This design was run with modified .lib files in place of the original ASAP7 PDK's. Gate delays, capacitances and power were changed (see the excerpt below), so these are not the results of the original ASAP7. The PDK's .lef, .gds and wire RC files are unchanged.

--- config.mk ---
export PLATFORM = asap7
export DESIGN_NAME = divider_arbiter
export DESIGN_NICKNAME = d
export VERILOG_FILES = /design/src/rtl/divider_arbiter.sv
export SDC_FILE = /design/constraint.sdc
export NUM_CORES = 1
export LEC_CHECK = 0
export BC_NLDM_LIB_FILES = /design/modified/asap7sc7p5t_AO_RVT_FF_nldm_211120.lib /design/modified/asap7sc7p5t_INVBUF_RVT_FF_nldm_220122.lib /design/modified/asap7sc7p5t_OA_RVT_FF_nldm_211120.lib /design/modified/asap7sc7p5t_SIMPLE_RVT_FF_nldm_211120.lib /design/modified/asap7sc7p5t_SEQ_RVT_FF_nldm_220123.lib
export BUFFER_PORTS_ARGS = -buffer_cell BUFx2_ASAP7_75t_R
export CAP_MARGIN = 20
export CORE_MARGIN = 1.5
export CORE_UTILIZATION = 53
export CORNER = BC
export DETAILED_ROUTE_END_ITERATION = 6
export PLACE_DENSITY = 0.95
export SYNTH_ARGS = -nofsm -noshare
export SYNTH_HDL_FRONTEND = slang
export SYNTH_SLANG_ARGS = --single-unit
export TNS_END_PERCENT = 100
--- constraint.sdc ---
# times in ps, capacitances in fF
create_clock -name i_clock -period 200 [get_ports i_clock]
set_input_delay 10 -clock i_clock [delete_from_list [all_inputs] [get_ports i_clock]]
set_output_delay 10 -clock i_clock [all_outputs]
set_load 1 [all_outputs]
--- src/rtl/divider_arbiter.sv ---
// Round-robin arbiter sharing one sequential divider between REQUESTERS clients, one op in flight.
// Optional DIVIDER_ARBITER_ZERO_CHECK_EN: zero divisors bypass the divider and add o_div_by_zero.
module divider_arbiter #(
    parameter int N          = 4,
    parameter int REQUESTERS = 2
) (
    input  logic                    i_clock,
    input  logic                    i_reset,
    input  logic [REQUESTERS-1:0]   i_request,
    input  logic [REQUESTERS*N-1:0] i_dividend,
    input  logic [REQUESTERS*N-1:0] i_divisor,
    output logic [REQUESTERS-1:0]   o_grant,
    output logic [REQUESTERS-1:0]   o_done,
    output logic [N-1:0]            o_quotient,
    output logic [N-1:0]            o_remainder,
    output logic                    o_busy,
    output logic                    o_div_start,
    output logic [N-1:0]            o_div_dividend,
    output logic [N-1:0]            o_div_divisor,
`ifdef DIVIDER_ARBITER_ZERO_CHECK_EN
    output logic                    o_div_by_zero,
`endif
    input  logic                    i_div_finished,
    input  logic [N-1:0]            i_div_quotient,
    input  logic [N-1:0]            i_div_remainder
);

    localparam int REQ_W = (REQUESTERS > 1) ? $clog2(REQUESTERS) : 1;

    typedef enum logic [2:0] {
        ST_IDLE   = 3'd0,
        ST_LAUNCH = 3'd1,
        ST_ARM    = 3'd2,
        ST_WAIT   = 3'd3,
        ST_DONE   = 3'd4
    } state_t;

    state_t                  state_r, state_s;
    logic [REQ_W-1:0]        last_r, last_s;
    logic [REQUESTERS-1:0]   grant_r, grant_s;
    logic [REQUESTERS-1:0]   done_r, done_s;
    logic [N-1:0]            quot_r, quot_s;
    logic [N-1:0]            rem_r, rem_s;
    logic [N-1:0]            dd_r, dd_s;
    logic [N-1:0]            ds_r, ds_s;
    logic                    busy_r, start_r;
    logic                    dbz_r, dbz_s;
    logic                    found_s;
    logic [REQ_W-1:0]        win_s, cand_s;
    logic [REQUESTERS-1:0]   win_onehot_s;
    logic [N-1:0]            sel_dd_s, sel_ds_s;

    // Round-robin search starting just after the last served client; selects its operands.
    always_comb begin
        found_s  = 1'b0;
        win_s    = last_r;
        cand_s   = last_r;
        sel_dd_s = {N{1'b0}};
        sel_ds_s = {N{1'b0}};
        for (int k = 1; k <= REQUESTERS; k++) begin
            cand_s = REQ_W'((int'(last_r) + k) % REQUESTERS);
            if (!found_s && i_request[cand_s]) begin
                found_s = 1'b1;
                win_s   = cand_s;
            end else begin
                found_s = found_s;
            end
        end
        for (int k = 0; k < REQUESTERS; k++) begin
            if (win_s == REQ_W'(k)) begin
                sel_dd_s = i_dividend[k*N +: N];
                sel_ds_s = i_divisor[k*N +: N];
            end else begin
                sel_dd_s = sel_dd_s;
            end
        end
        win_onehot_s = {{(REQUESTERS-1){1'b0}}, 1'b1} << win_s;
    end

    // Next-state and next-output logic; every output is registered from these values.
    always_comb begin
        state_s = state_r;
        last_s  = last_r;
        grant_s = grant_r;
        done_s  = {REQUESTERS{1'b0}};
        quot_s  = quot_r;
        rem_s   = rem_r;
        dd_s    = dd_r;
        ds_s    = ds_r;
        dbz_s   = 1'b0;
        case (state_r)
            ST_IDLE: begin
                if (found_s) begin
                    last_s  = win_s;
                    grant_s = win_onehot_s;
                    dd_s    = sel_dd_s;
                    ds_s    = sel_ds_s;
`ifdef DIVIDER_ARBITER_ZERO_CHECK_EN
                    if (sel_ds_s == {N{1'b0}}) begin
                        state_s = ST_DONE;
                        quot_s  = {N{1'b1}};
                        rem_s   = sel_dd_s;
                        done_s  = win_onehot_s;
                        dbz_s   = 1'b1;
                    end else begin
                        state_s = ST_LAUNCH;
                    end
`else
                    state_s = ST_LAUNCH;
`endif
                end else begin
                    grant_s = {REQUESTERS{1'b0}};
                end
            end
            ST_LAUNCH: state_s = ST_ARM;
            // A finished seen here belongs to the previous operation.
            ST_ARM:    state_s = ST_WAIT;
            ST_WAIT: begin
                if (i_div_finished) begin
                    quot_s  = i_div_quotient;
                    rem_s   = i_div_remainder;
                    done_s  = grant_r;
                    state_s = ST_DONE;
                end else begin
                    state_s = ST_WAIT;
                end
            end
            ST_DONE: begin
                grant_s = {REQUESTERS{1'b0}};
                state_s = ST_IDLE;
            end
            default: begin
                grant_s = {REQUESTERS{1'b0}};
                state_s = ST_IDLE;
            end
        endcase
    end

    // State and output registers with synchronous reset.
    always_ff @(posedge i_clock) begin
        if (i_reset) begin
            state_r <= ST_IDLE;
            last_r  <= REQ_W'(REQUESTERS - 1);
            grant_r <= {REQUESTERS{1'b0}};
            done_r  <= {REQUESTERS{1'b0}};
            quot_r  <= {N{1'b0}};
            rem_r   <= {N{1'b0}};
            dd_r    <= {N{1'b0}};
            ds_r    <= {N{1'b0}};
            busy_r  <= 1'b0;
            start_r <= 1'b0;
            dbz_r   <= 1'b0;
        end else begin
            state_r <= state_s;
            last_r  <= last_s;
            grant_r <= grant_s;
            done_r  <= done_s;
            quot_r  <= quot_s;
            rem_r   <= rem_s;
            dd_r    <= dd_s;
            ds_r    <= ds_s;
            busy_r  <= (state_s != ST_IDLE);
            start_r <= (state_s == ST_LAUNCH);
            dbz_r   <= dbz_s;
        end
    end

    assign o_grant        = grant_r;
    assign o_done         = done_r;
    assign o_quotient     = quot_r;
    assign o_remainder    = rem_r;
    assign o_busy         = busy_r;
    assign o_div_start    = start_r;
    assign o_div_dividend = dd_r;
    assign o_div_divisor  = ds_r;
`ifdef DIVIDER_ARBITER_ZERO_CHECK_EN
    assign o_div_by_zero  = dbz_r;
`else
    logic unused_dbz_s;
    assign unused_dbz_s   = dbz_r;
`endif

endmodule

--- asap7_excerpts/config.mk ---
# From asap7/config.mk (excerpt)
# The design's config.mk overrides what is set with ?=.
export DONT_USE_CELLS          = *x1p*_ASAP7* *xp*_ASAP7*
export DONT_USE_CELLS          += SDF* ICG*
export IO_PLACER_H             ?= M4
export IO_PLACER_V             ?= M5
export PLACE_DENSITY ?= 0.60
export MIN_ROUTING_LAYER       ?= M2
export MIN_CLK_ROUTING_LAYER   ?= M4
export MAX_ROUTING_LAYER       ?= M7
--- asap7_excerpts/tech.lef ---
# From asap7/lef/asap7_tech_1x_201209.lef (excerpt)
LAYER M1
  TYPE ROUTING ;
  DIRECTION VERTICAL ;
  PITCH 0.036 ;
  WIDTH 0.018 ;
END M1
LAYER M2
  TYPE ROUTING ;
  DIRECTION HORIZONTAL ;
  WIDTH 0.018 ;
  PITCH 0.045 0.036 ;
END M2
LAYER M3
  TYPE ROUTING ;
  DIRECTION VERTICAL ;
  PITCH 0.036 ;
  WIDTH 0.018 ;
END M3
LAYER M4
  TYPE ROUTING ;
  DIRECTION HORIZONTAL ;
  PITCH 0.048 ;
  WIDTH 0.024 ;
END M4
LAYER M5
  TYPE ROUTING ;
  DIRECTION VERTICAL ;
  PITCH 0.048 ;
  WIDTH 0.024 ;
END M5
LAYER M6
  TYPE ROUTING ;
  DIRECTION HORIZONTAL ;
  PITCH 0.064 ;
  WIDTH 0.032 ;
END M6
LAYER M7
  TYPE ROUTING ;
  DIRECTION VERTICAL ;
  PITCH 0.064 ;
  WIDTH 0.032 ;
  TYPE ROUTING ;
  DIRECTION VERTICAL ;
END M7
# From asap7/lef/asap7sc7p5t_28_R_1x_220121a.lef (excerpt)
SITE asap7sc7p5t
  CLASS CORE ;
  SIZE 0.054 BY 0.270 ;
END asap7sc7p5t
--- asap7_excerpts/setRC.tcl ---
# From asap7/setRC.tcl (excerpt)
# Resistance in kohm and capacitance in fF, per um of wire. Final timing uses extracted values instead.
set_layer_rc -layer M2 -resistance 4.62311E-02 -capacitance 1.84542E-01
set_layer_rc -layer M3 -resistance 3.63251E-02 -capacitance 1.53955E-01
set_layer_rc -layer M4 -resistance 2.03083E-02 -capacitance 1.89434E-01
set_layer_rc -layer M5 -resistance 1.93005E-02 -capacitance 1.71593E-01
set_layer_rc -layer M6 -resistance 1.18619E-02 -capacitance 1.76146E-01
set_layer_rc -layer M7 -resistance 1.25311E-02 -capacitance 1.47030E-01
set_wire_rc -signal -resistance 3.23151E-02 -capacitance 1.73323E-01
set_wire_rc -clock -resistance 5.13971E-02 -capacitance 1.44549E-01
--- asap7_excerpts/modified/cells.lib ---
/* modified .lib (not the original values) */
/* An excerpt, not the whole library; the values are the modified ones that the flow read. It holds,
   for a selection of cell families, the type with the most instances after synthesis of run 1. It
   also covers part of the worst setup path after layout of run 1. Some of that path's arcs have
   their delay table, with only the index points near the path's slews and loads. The other tables
   are samples, cut to their first index points. All files have the units and conditions of the
   first. Everything else is left out. */
/* /design/modified/asap7sc7p5t_AO_RVT_FF_nldm_211120.lib (modified) */
library (asap7sc7p5t_AO_RVT_FF_nldm_211120) {
  delay_model : table_lookup;
  capacitive_load_unit (1,ff);
  leakage_power_unit : "1pW";
  time_unit : "1ps";
  voltage_unit : "1V";
  nom_voltage : 0.77;
  lu_table_template (delay_template_7x7_x1) {
    variable_1 : input_net_transition;
    variable_2 : total_output_net_capacitance;
  }
  cell (AOI21x1_ASAP7_75t_R) {
    area : 0.11664;
    leakage_power () {
      value : 117.149;
    }
    pin (Y) {
      direction : output;
      function : "(!A1 * !B) + (!A2 * !B)";
      timing () {
        related_pin : "A1";
        timing_sense : negative_unate;
        timing_type : combinational;
        cell_rise (delay_template_7x7_x1) {
          index_1 ("5, 10");
          index_2 ("0.36, 0.72, 1.44");
          values ( \
            "5.31164, 6.23389, 7.99109", \
            "6.14843, 7.17368, 8.96132" \
          );
        }
      }
    }
    pin (A1) {
      direction : input;
      capacitance : 1.30178;
    }
    pin (A2) {
      direction : input;
      capacitance : 1.14426;
    }
    pin (B) {
      direction : input;
      capacitance : 1.3037;
    }
  }
}
/* /design/modified/asap7sc7p5t_INVBUF_RVT_FF_nldm_220122.lib (modified) */
library (asap7sc7p5t_INVBUF_RVT_FF_nldm_211120) {
  lu_table_template (delay_template_7x7_x1) {
    variable_1 : input_net_transition;
    variable_2 : total_output_net_capacitance;
  }
  power_lut_template (power_template_7x7_x1) {
    variable_1 : input_transition_time;
    variable_2 : total_output_net_capacitance;
  }
  cell (BUFx3_ASAP7_75t_R) {
    area : 0.08748;
    leakage_power () {
      value : 163.081;
    }
    pin (Y) {
      direction : output;
      function : "A";
      timing () {
        related_pin : "A";
        timing_sense : positive_unate;
        timing_type : combinational;
        cell_rise (delay_template_7x7_x1) {
          index_1 ("5, 10, 20");
          index_2 ("1.44, 2.88, 5.76");
          values ( \
            "5.56757, 6.36994, 7.76088", \
            "6.30134, 7.09325, 8.47891", \
            "7.59624, 8.3976, 9.78931" \
          );
        }
      }
    }
    pin (A) {
      direction : input;
      capacitance : 0.638032;
    }
  }
  cell (INVx1_ASAP7_75t_R) {
    area : 0.04374;
    leakage_power () {
      value : 29.6807;
    }
    pin (Y) {
      direction : output;
      function : "!A";
      timing () {
        related_pin : "A";
        timing_sense : negative_unate;
        timing_type : combinational;
        cell_fall (delay_template_7x7_x1) {
          index_1 ("10, 20, 40");
          index_2 ("0.72, 1.44, 2.88");
          values ( \
            "4.37372, 5.87317, 8.41358", \
            "5.50664, 7.51855, 10.6256", \
            "6.91975, 9.63236, 13.8338" \
          );
        }
      }
      internal_power () {
        related_pin : "A";
        rise_power (power_template_7x7_x1) {
          index_1 ("5, 10, 20");
          index_2 ("0.72, 1.44");
          values ( \
            "0.131136, 0.135058", \
            "0.126261, 0.128622", \
            "0.127964, 0.128886" \
          );
        }
      }
    }
    pin (A) {
      direction : input;
      capacitance : 0.64953;
    }
  }
}
/* /design/modified/asap7sc7p5t_OA_RVT_FF_nldm_211120.lib (modified) */
library (asap7sc7p5t_OA_RVT_FF_nldm_211120) {
  lu_table_template (delay_template_7x7_x1) {
    variable_1 : input_net_transition;
    variable_2 : total_output_net_capacitance;
  }
  power_lut_template (power_template_7x7_x1) {
    variable_1 : input_transition_time;
    variable_2 : total_output_net_capacitance;
  }
  cell (OA21x2_ASAP7_75t_R) {
    area : 0.10206;
    leakage_power () {
      value : 97.0823;
    }
    pin (Y) {
      direction : output;
      function : "(A1 * B) + (A2 * B)";
      timing () {
        related_pin : "A1";
        timing_sense : positive_unate;
        timing_type : combinational;
        cell_rise (delay_template_7x7_x1) {
          index_1 ("5, 10, 20");
          index_2 ("1.44, 2.88, 5.76");
          values ( \
            "8.83686, 10.2666, 12.7158", \
            "9.66258, 11.0927, 13.5399", \
            "11.2457, 12.6611, 15.1033" \
          );
        }
      }
      internal_power () {
        related_pin : "B";
        when : "(!A1 * A2)";
        rise_power (power_template_7x7_x1) {
          index_1 ("5, 10");
          index_2 ("1.44, 2.88");
          values ( \
            "0.139293, 0.145739", \
            "0.135508, 0.141526" \
          );
        }
      }
    }
    pin (A1) {
      direction : input;
      capacitance : 0.667826;
    }
    pin (A2) {
      direction : input;
      capacitance : 0.700369;
    }
    pin (B) {
      direction : input;
      capacitance : 0.687227;
    }
  }
}
/* /design/modified/asap7sc7p5t_SIMPLE_RVT_FF_nldm_211120.lib (modified) */
library (asap7sc7p5t_SIMPLE_RVT_FF_nldm_250407) {
  lu_table_template (delay_template_7x7) {
    variable_1 : input_net_transition;
    variable_2 : total_output_net_capacitance;
  }
  cell (AND3x1_ASAP7_75t_R) {
    area : 0.08748;
    cell_leakage_power : 61.903;
    leakage_power () {
      value : 61.903;
    }
    pin (Y) {
      direction : output;
      function : "(A * B * C)";
      timing () {
        related_pin : "A";
        timing_sense : positive_unate;
        timing_type : combinational;
        cell_rise (delay_template_7x7) {
          index_1 ("5, 10");
          index_2 ("0.72, 1.44, 2.88");
          values ( \
            "12.8275, 14.9123, 18.4722", \
            "13.8502, 15.9234, 19.4778" \
          );
        }
      }
    }
    pin (A) {
      direction : input;
      capacitance : 0.679455;
    }
    pin (B) {
      direction : input;
      capacitance : 0.636945;
    }
    pin (C) {
      direction : input;
      capacitance : 0.671234;
    }
  }
  cell (NAND2x1_ASAP7_75t_R) {
    area : 0.08748;
    cell_leakage_power : 86.8971;
    leakage_power () {
      value : 86.8971;
    }
    pin (Y) {
      direction : output;
      function : "(!A) + (!B)";
      timing () {
        related_pin : "A";
        timing_sense : negative_unate;
        timing_type : combinational;
        cell_rise (delay_template_7x7) {
          index_1 ("5, 10");
          index_2 ("0.72, 1.44, 2.88");
          values ( \
            "5.89375, 7.41547, 10.3735", \
            "7.13942, 8.67023, 11.6484" \
          );
        }
      }
    }
    pin (A) {
      direction : input;
      capacitance : 1.11135;
    }
    pin (B) {
      direction : input;
      capacitance : 1.11297;
    }
  }
  cell (NOR2x1_ASAP7_75t_R) {
    area : 0.08748;
    cell_leakage_power : 34.4047;
    leakage_power () {
      value : 34.4047;
    }
    pin (Y) {
      direction : output;
      function : "(!A * !B)";
      timing () {
        related_pin : "B";
        timing_sense : negative_unate;
        timing_type : combinational;
        cell_rise (delay_template_7x7) {
          index_1 ("5, 10");
          index_2 ("0.72, 1.44");
          values ( \
            "5.55493, 7.3799", \
            "6.8362, 8.76999" \
          );
        }
      }
    }
    pin (A) {
      direction : input;
      capacitance : 0.969602;
    }
    pin (B) {
      direction : input;
      capacitance : 0.982729;
    }
  }
  cell (OR2x6_ASAP7_75t_R) {
    area : 0.17496;
    cell_leakage_power : 378.206;
    leakage_power () {
      value : 378.206;
    }
    pin (Y) {
      direction : output;
      function : "(A) + (B)";
    }
    pin (A) {
      direction : input;
      capacitance : 1.16861;
    }
    pin (B) {
      direction : input;
      capacitance : 1.16362;
    }
  }
  cell (OR4x1_ASAP7_75t_R) {
    area : 0.10206;
    pin (Y) {
      direction : output;
      function : "(A) + (B) + (C) + (D)";
      timing () {
        related_pin : "A";
        timing_sense : positive_unate;
        timing_type : combinational;
        cell_fall (delay_template_7x7) {
          index_1 ("5, 10");
          index_2 ("11.52, 23.04");
          values ( \
            "44.1357, 67.3046", \
            "45.0362, 68.1998" \
          );
        }
      }
    }
    pin (A) {
      direction : input;
      capacitance : 0.689777;
    }
    pin (B) {
      direction : input;
      capacitance : 0.644327;
    }
    pin (C) {
      direction : input;
      capacitance : 0.642951;
    }
    pin (D) {
      direction : input;
      capacitance : 0.661965;
    }
  }
}
/* /design/modified/asap7sc7p5t_SEQ_RVT_FF_nldm_220123.lib (modified) */
library (asap7sc7p5t_SEQ_RVT_FF_nldm_220123) {
  lu_table_template (delay_template_7x7) {
    variable_1 : input_net_transition;
    variable_2 : total_output_net_capacitance;
  }
  power_lut_template (passive_power_template_7x1) {
    variable_1 : input_transition_time;
  }
  cell (DFFHQNx1_ASAP7_75t_R) {
    area : 0.2916;
    leakage_power () {
      value : 167.275;
    }
    pin (QN) {
      direction : output;
      function : "IQN";
      timing () {
        related_pin : "CLK";
        timing_sense : non_unate;
        timing_type : rising_edge;
        cell_rise (delay_template_7x7) {
          index_1 ("10, 20, 40");
          index_2 ("5.76, 11.52, 23.04");
          values ( \
            "25.5405, 33.2067, 47.7962", \
            "26.7786, 34.438, 49.032", \
            "28.5589, 36.2182, 50.8142" \
          );
        }
      }
    }
    pin (CLK) {
      direction : input;
      capacitance : 0.53245;
      internal_power () {
        when : "(!D * !QN)";
        fall_power (passive_power_template_7x1) {
          index_1 ("5, 10");
          values ( \
            "0.832129, 0.825412" \
          );
        }
      }
    }
    pin (D) {
      direction : input;
      capacitance : 0.633777;
    }
    ff (IQN,IQNN) {
      clocked_on : "CLK";
      next_state : "!D";
    }
  }
}
# results with the modified .lib
# Cells and area after synthesis of run 1, for the excerpt's cell types

Cells by type:

| cell            | count | area of all instances (sq um) |
|---|---|---|
| INVx1           | 31    | 1.356 |
| DFFHQNx1        | 26    | 7.582 |
| OA21x2          | 11    | 1.123 |
| NAND2x1         | 11    | 0.962 |
| AND3x1          | 9     | 0.787 |
| AOI21x1         | 8     | 0.933 |
| BUFx3           | 3     | 0.262 |
| NOR2x1          | 2     | 0.175 |
| OR2x6           | 1     | 0.175 |
| OR4x1           | 1     | 0.102 |
| other types (9) | 30    | 4.170 |
| all cells       | 133   | 17.627 |

# Slew, load and delay along the final worst setup path of run 1

With extracted wires. A load is pins plus wire; the timer also models wire resistance, so a delay can differ from the table's value at that load.

Path kind: register to register
Clock arrival at the launching flip-flop: 16.5 ps

Arcs:

| cell     | arc     | edge in and out | wire delay to the input (ps) | input slew (ps) | fanout | load (fF) | arc delay (ps) |
|---|---|---|---|---|---|---|---|
| DFFHQNx1 | CLK->QN | rise->rise      | 0.0                          | 15.2            | 6      | 6.52      | 26.9 |
| INVx1    | A->Y    | rise->fall      | 0.5                          | 23.2            | 1      | 0.80      | 6.0 |
| OR4x1    | A->Y    | fall->fall      | 0.1                          | 7.0             | 17     | 16.52     | 53.5 |
| OR2x6    | B->Y    | fall->fall      | 1.9                          | 79.0            | 3      | 2.83      | 26.8 |
| NOR2x1   | B->Y    | fall->rise      | 0.1                          | 8.2             | 1      | 0.85      | 6.7 |

Arrival time: 139.0 ps
Required time: 214.6 ps
Slack: 75.6 ps

# results with the modified .lib
==> metrics.csv, run 1 <==
metric;value;unit
cts_buffer_depth;2;
cts_tree;built;
worstPathRequired;215;ps
drv_slew;0;
power_frac_comb;24.7;%
cap_violations;0;
hp-class;input pin to register;
m2_length;123;µm
drive_gt1_share;48.9;%
cts.htree.levels;1;
seq_area_frac_synth;43.0;%
grt-ovfl-total;0;
dp_hpwl;308;µm
die_h;8.77;µm
synth_top_area_share;43.0;%
place_inst;218;
cts_root_buf;BUFx2;
numCtsBuffers;3;
postLayoutCoreUtil;72.4;%
cts_resized;0;
fp.dieW;8.77;µm
synthCells;133;
wl_m4;34;µm
top_layer_used;M5;
drtIter0Drc;32;
drt-total-wl;374;µm
clock_skew;1.92;ps
clock.fmax;8040;MHz
cts_hold_buf;0;
async_flop_share;0;%
cts_setup_buffers;0;
cp_max_fo;17;
p_leak;14.0;nW
nets;212;
p_switching;0.000138;W
yosys.area.top_type;DFFHQNx1;
row_count;20;
clkSinkCount;26;
powerDensity;21000;nW/µm²
min_period_over_period;62.2;%
layout_common_cells;BUFx2, INVx1, DFFHQNx1;
wl_per_cell;1.68;µm
pin_count;51;
grt_pass1_wl;591;µm
ir_drop;14000;µV
end_kind;register;
pwr-share-seq;58.5;%
grt_pass1_vias;1318;
crit_type;register to register;
layout_commonest_cell;BUFx2;
antenna_cells;0;
portBuffers;50;
clock_latency;17;ps
initial_utilization;57.0;%
vias_per_cell;5.97;
fin_total_pwr;0.000470;W
setup_viol;0;
grt_max_degree;19;
areaGrowthSynthToFinish;26.9;%
relSlewSlack;71.7;%
post_layout_nonfiller_instances;222;
worstPathArrival;139;ps
synth.distinct_cells;19;
yosys_warnings;1;
min_path_cells;2;
finalHoldViolations;0;
worst_slew_pin_slew;90.6;ps
synth_area;17.6;µm²
intPower;0.000332;W
rsz0062_at_grt;false;
status;complete, no violations;
p_clk_share;16.7;%
setup_ws;75.6;ps
drtAntennaViolNets;0;
synth.avg_cell_area;0.133;µm²
synthTopCellsByArea;DFFHQNx1, OA31x2, INVx1;
synth-main-ff-cell;DFFHQNx1;
path_clk_slew;16;ps
setup_tns;0;ps
grt_use_total;5.90;%
period_needed;124;ps
wl_m3;172;µm
dieArea;76.9;µm²
synth_seq_cells;26;
post-place-ws;74.5;ps
drc;0;
gp_congestion;0.467;
start_kind;register;
p_sw_share;29.3;%
vias;1325;
syn_nets;162;
worstRegToRegCells;4;
core-area;30.9;µm²
first_pass_iters;2;
-- synth_stat cells (2+ instances only) --
cell      number
BUFx3          3
NOR2x1         2
AO21x1         4
BUFx2          2
OA21x2        11
AND2x2         2
OA211x2       10
NAND2x1       11
INVx1         31
OA31x2         8
AOI21x1        8
DFFHQNx1      26
AND3x1         9
-- worst paths after layout --
kind                                         start              to  slack, ps
worst max-delay path                    state_r[2]       o_done[1]         76
worst max register to register          state_r[2]       o_done[1]         76
worst min register to register          o_grant[0]       o_done[0]         18
worst min-delay path            i_div_remainder[0]  o_remainder[0]          3
-- metrics by stage --
stage / cell area (µm²) / hold WS [ps]
finish: 22.4 / 2.85
global route: 22.4 / 2.68
CTS: 22.4 / 3.54
detailed placement: 22.0 / 20.0
global placement: 22.0 / 19.8
floorplan: 17.6 / 16.8
-- kinds of logic after synthesis --
logic type,after synthesis,share of synthesized area [%]
flops,26,43.0
compound gates,42,30.9
simple gates,29,16.1
buf+inv,36,10.0
-- critical path, cell delays in order, from the launching register on --
cell	delay, ps
DFFHQNx1	27
INVx1	6
OR4x1	54
OR2x6	27
NOR2x1	7
-- registers in the layout, summed over array words and instances (netlist names) --
signal / cells
o_div_dividend: 4
o_remainder: 4
o_busy: 1
last_r: 1
o_div_start: 1
state_r: 3
o_grant: 2
o_div_divisor: 4
o_quotient: 4
o_done: 2
-- routing by layer --
metal	vias up	track usage [%]
M7	-	0
M6	0	0
M5	0	4.59
M4	40	1.70
M3	93	11.0
M2	658	11.9
M1	534	-
-- power groups by stage --
stage,combinational (W),sequential [W],clock (W)
floorplan,0.0000876,0.000282,0
global placement,0.000114,0.000283,0
detailed placement,0.000117,0.000283,0
CTS,0.000117,0.000276,0.0000792
global route,0.000122,0.000276,0.0000847
finish,0.000116,0.000275,0.0000787
-- area by class of cell --
type | count | area (µm²)
timing repair buffer | 50 | 3.65
multi-input combinational | 71 | 8.28
inverter | 31 | 1.36
fill | 139 | 8.54
sequential | 26 | 7.58
clock buffer | 4 | 0.335
tap | 40 | 1.17
Note: power is estimated with default switching activity, not from simulation.
==> run 2, diff against run 1 <==
- CORE_UTILIZATION: 53 -> 45
- PLACE_DENSITY: 0.95 -> 0.89
- clock period: 200 -> 110 ps (I/O delays scaled with it)
# results with the modified .lib
==> metrics.csv, run 2 (synthesized netlist as in run 1, its figures left out) <==
metric;value;unit;change
row_count;22;;+10%
status;complete, no violations;;
setup_tns;0;ps;unchanged
die_h;9.26;µm;+5.6%
finalHoldViolations;0;;unchanged
start_kind;register;;
worstPathArrival;99;ps;-40 ps
grt_use_total;5.16;%;-0.74 points
clock_latency;18;ps;about the same
worstPathRequired;125;ps;-90 ps
min_period_over_period;76.6;%;+14 points
path_clk_slew;17;ps;about the same
setup_viol;0;;unchanged
layout_common_cells;BUFx2, INVx1, DFFHQNx1;;
drive_gt1_share;53.5;%;+4.6 points
nets;230;;+8.5%
cap_violations;0;;unchanged
m2_length;122;µm;-0.81%
drt-total-wl;371;µm;-0.80%
drtAntennaViolNets;0;;unchanged
gp_congestion;0.470;;+0.71%
ir_drop;11200;µV;-21%
cts_tree;built;;
hp-class;input pin to register;;
dieArea;85.7;µm²;+12%
portBuffers;50;;unchanged
areaGrowthSynthToFinish;36.5;%;
wl_per_cell;1.52;µm;-9.7%
p_leak;15.6;nW;+11%
grt_pass1_vias;1285;;-2.5%
dpl-instance-area;22.5;µm²;+2.1%
drc;0;;unchanged
wl_m3;176;µm;+2.3%
postLayoutCoreUtil;65.2;%;-7.1 points
fillCellCount;193;;+39%
fin_total_pwr;0.000911;W;+94%
initial_utilization;47.8;%;-9.2 points
final_area;24.1;µm²;+7.6%
cts_hold_buf;9;;+9
period_needed;84.3;ps;-40.1 ps
powerDensity;37900;nW/µm²;+80%
end_kind;register;;
vias_per_cell;5.65;;-5.3%
core-area;36.9;µm²;+19%
layout_commonest_cell;BUFx2;;
vias;1379;;+4.1%
pin_count;51;;unchanged
grt_max_degree;17;;-2
grt_pass1_wl;573;µm;-3.0%
cts_resized;0;;unchanged
first_pass_iters;2;;unchanged
drtIter0Drc;53;;+66%
crit_chain;INVx1 > NAND2x1 > AND3x1 > OA31x2;;
antenna_cells;0;;unchanged
clkSinkCount;26;;unchanged
relSlewSlack;87.0;%;+15 points
grt-ovfl-total;0;;unchanged
clock_skew;1.58;ps;-0.335 ps
rsz0062_at_grt;false;;
drv_slew;0;;unchanged
clock.fmax;11900;MHz;+48%
place_inst;226;;+3.7%
fp.dieW;9.26;µm;+5.6%
crit_type;register to register;;
worst_slew_pin_slew;41.6;ps;-49.1 ps
post_layout_nonfiller_instances;244;;+9.9%
cts_buffer_depth;2;;unchanged
wl_m4;25;µm;-26%
slowest_delay;22;ps;-32 ps
cts_setup_buffers;0;;unchanged
cts.htree.levels;1;;unchanged
cp_max_fo;10;;-7
slowest_stage;NAND2x1;;
cts_root_buf;BUFx2;;
numCtsBuffers;3;;unchanged
dp_hpwl;292;µm;-5.3%
run 2: power by group:
group | switching, W | leakage, nW | internal (W)
clock | 0.000117 | 0.571 | 0.0000738
combinational | 0.000120 | 10.4 | 0.000101
sequential | 0.0000261 | 4.65 | 0.000473
run 2: cell type report:
cell class | count | area (µm²) | area share [%]
multi-input combinational | 71 | 8.28 | 34.4
sequential | 26 | 7.58 | 31.5
timing repair buffer | 68 | 5.02 | 20.8
inverter | 31 | 1.36 | 5.64
tap | 44 | 1.28 | 5.33
clock buffer | 4 | 0.539 | 2.24
run 2: critical path, delay by kind of cell, from the launching register on:
| kind | cells | cell delay, ps |
|---|---|---|
| AO/OA/AOI/OAI | 1 | 10 |
| buffers and inverters | 1 | 8 |
| flip-flops | 1 | 21 |
| AND/OR/NAND/NOR | 2 | 40 |
run 2: path summary, 6_finish.rpt:
path                                    from                end  cells past startpoint  slack [ps]
worst max-delay path                  last_r  o_div_dividend[3]                      4          26
worst min-delay path            i_divisor[1]   o_div_divisor[1]                      3           1
worst max register to register        last_r  o_div_dividend[3]                      4          26
worst min register to register    o_grant[1]          o_done[1]                      1          19
run 2: metal layers:
| metal | track usage [%] | part of all wire [%] | vias to the layer above |
|---|---|---|---|
| M5 | 4.32 | 12 | 0 |
| M3 | 10.1 | 47 | 82 |
| M4 | 1.69 | 6.7 | 44 |
| M1 | - | - | 570 |
| M6 | 0 | 0 | 0 |
| M2 | 9.35 | 33 | 683 |
| M7 | 0 | 0 | - |
run 2: metrics by stage:
stage	hold WS (ps)	setup WS, ps
after floorplan	12.3	21.2
after global placement	17.6	26.3
after detailed placement	17.7	24.4
after CTS	0.613	26.8
after global routing	0.481	23.2
final	1.03	25.7
==> run 3, diff against run 2 <==
- CORE_UTILIZATION: 45 -> 50
- PLACE_DENSITY: 0.89 -> 0.93
- clock period: 110 -> 80 ps (I/O delays scaled with it)
# results with the modified .lib
==> metrics.csv, run 3 (synthesized netlist as in run 1, its figures left out) <==
metric;value;unit;change
status;complete, no violations;;
portBuffers;50;;unchanged
path_clk_slew;15;ps;-2 ps
grt_max_degree;17;;unchanged
vias_per_cell;5.51;;-2.4%
first_pass_iters;2;;unchanged
cap_violations;0;;unchanged
p_leak;16.7;nW;+7.3%
relSlewSlack;92.6;%;+5.6 points
m2_length;140;µm;+15%
slowest_delay;21;ps;about the same
cts_resized;0;;unchanged
areaGrowthSynthToFinish;40.6;%;
ir_drop;30400;µV;+170%
holdWs;1.95;ps;+0.921 ps
clock_latency;18;ps;about the same
drt-total-wl;388;µm;+4.6%
grt-ovfl-total;0;;unchanged
layout_commonest_cell;BUFx2;;
grt_use_total;6.12;%;+0.96 points
cts.htree.levels;1;;unchanged
numCtsBuffers;3;;unchanged
crit_chain;INVx2 > OR4x1 > BUFx3 > BUFx6f > NAND2x1 > OA211x2;;
initial_utilization;52.8;%;+5.0 points
worst_slew_pin_slew;23.6;ps;-18.0 ps
clock_skew;1.73;ps;+0.148 ps
wl_m3;178;µm;+1.1%
pwr-share-seq;56.8;%;+2.0 points
wl_per_cell;1.55;µm;+1.7%
worstPathArrival;92;ps;-7 ps
min_period_over_period;98.9;%;+22 points
period_needed;79.1;ps;-5.18 ps
drive_gt1_share;56.9;%;+3.4 points
dp_hpwl;297;µm;+1.7%
start_kind;register;;
rsz0062_at_grt;true;;
setup_viol;0;;unchanged
powerDensity;48900;nW/µm²;+29%
dieArea;79.9;µm²;-6.8%
grt_pass1_wl;623;µm;+8.7%
clock.fmax;12600;MHz;+6.6%
finalHoldViolations;0;;unchanged
fillCellCount;168;;-13%
hp-class;input pin to register;;
crit_type;register to register;;
drtIter0Drc;56;;+5.7%
row_count;21;;-4.5%
cts_root_buf;BUFx2;;
p_sw_share;29.3;%;+0.46 points
p_clk_share;16.3;%;-4.6 points
intPower;0.000856;W;+32%
vias;1384;;+0.36%
layout_common_cells;BUFx2, INVx1, DFFHQNx1;;
antenna_cells;0;;unchanged
p_switching;0.000354;W;+35%
r2r-start;state_r[2];;
cts_tree;built;;
worstPathRequired;93;ps;-32 ps
end_kind;register;;
hold_path.startpoint;i_dividend[6];;
drv_slew;0;;unchanged
postLayoutCoreUtil;74.3;%;+9.1 points
pin_count;51;;unchanged
cp_max_fo;8;;-2
grt_pass1_vias;1373;;+6.8%
slowest_stage;DFFHQNx2;;
startpoint;state_r[2];;
gp_congestion;0.529;;+12%
drc;0;;unchanged
core-area;33.4;µm²;-9.5%
fp.dieW;8.94;µm;-3.5%
drtAntennaViolNets;0;;unchanged
cts_buffer_depth;2;;unchanged
die_h;8.94;µm;-3.5%
clkSinkCount;26;;unchanged
nets;239;;+3.9%
power_frac_comb;26.9;%;+2.6 points
wl_m4;49;µm;+96%
## run 3: worst max-delay path, delay by kind of cell, from the launching register on
kind            cells  cell delay [ps]
compound gates      1               11
buf+inv             3               17
flops               1               21
simple gates        2               25
## run 3: routing by layer
layer,share of wire (%),global-route usage (%),vias up
M5,5.4,2.35,0
M7,0,0,-
M4,13,3.90,23
M1,-,-,588
M6,0,0,0
M3,46,12.4,80
M2,36,11.4,693
## run 3: final timing paths
path                        to  cells past startpoint  slack, ps
max reg2reg     o_remainder[3]                      6        0.9
max             o_remainder[3]                      6        0.9
min          o_div_dividend[2]                      3          2
min reg2reg          o_done[0]                      1         20
## run 3: repair_timing
item / 4_1_cts / 5_1_grt
setup endpoints to repair: 0 / 11
setup buffers: 0 / 1
endpoints found under the hold margin: 17 / 0
hold buffers: 17 / 0
## run 3: area by class of cell
class / count / area [µm²] / area share [%]
tap: 42 / 1.22 / 4.94
timing repair buffer: 77 / 5.92 / 23.9
sequential: 26 / 7.60 / 30.6
clock buffer: 4 / 0.335 / 1.35
inverter: 31 / 1.37 / 5.53
multi-input combinational: 71 / 8.34 / 33.6
## run 3: through the flow
step	worst slack [ps]	cell area, µm²	setup TNS, ps	instances	power, W
3_5_place_dp	-1.35	23.1	-7.47	228	0.00102
6_report	0.904	24.8	0	251	0.00121
5_1_grt	-1.13	24.8	-3.97	251	0.00125
2_1_floorplan	-4.44	17.8	-19.7	133	0.000929
4_1_cts	0.162	24.6	0	249	0.00122
3_3_place_gp	0.986	23.1	0	228	0.00101
## run 3: power groups by stage
stage	clock [W]	sequential [W]	combinational (W)
2_1_floorplan	0	0.000704	0.000224
3_3_place_gp	0	0.000706	0.000309
3_5_place_dp	0	0.000707	0.000314
4_1_cts	0.000201	0.000688	0.000328
5_1_grt	0.000216	0.000691	0.000344
6_report	0.000197	0.000688	0.000326
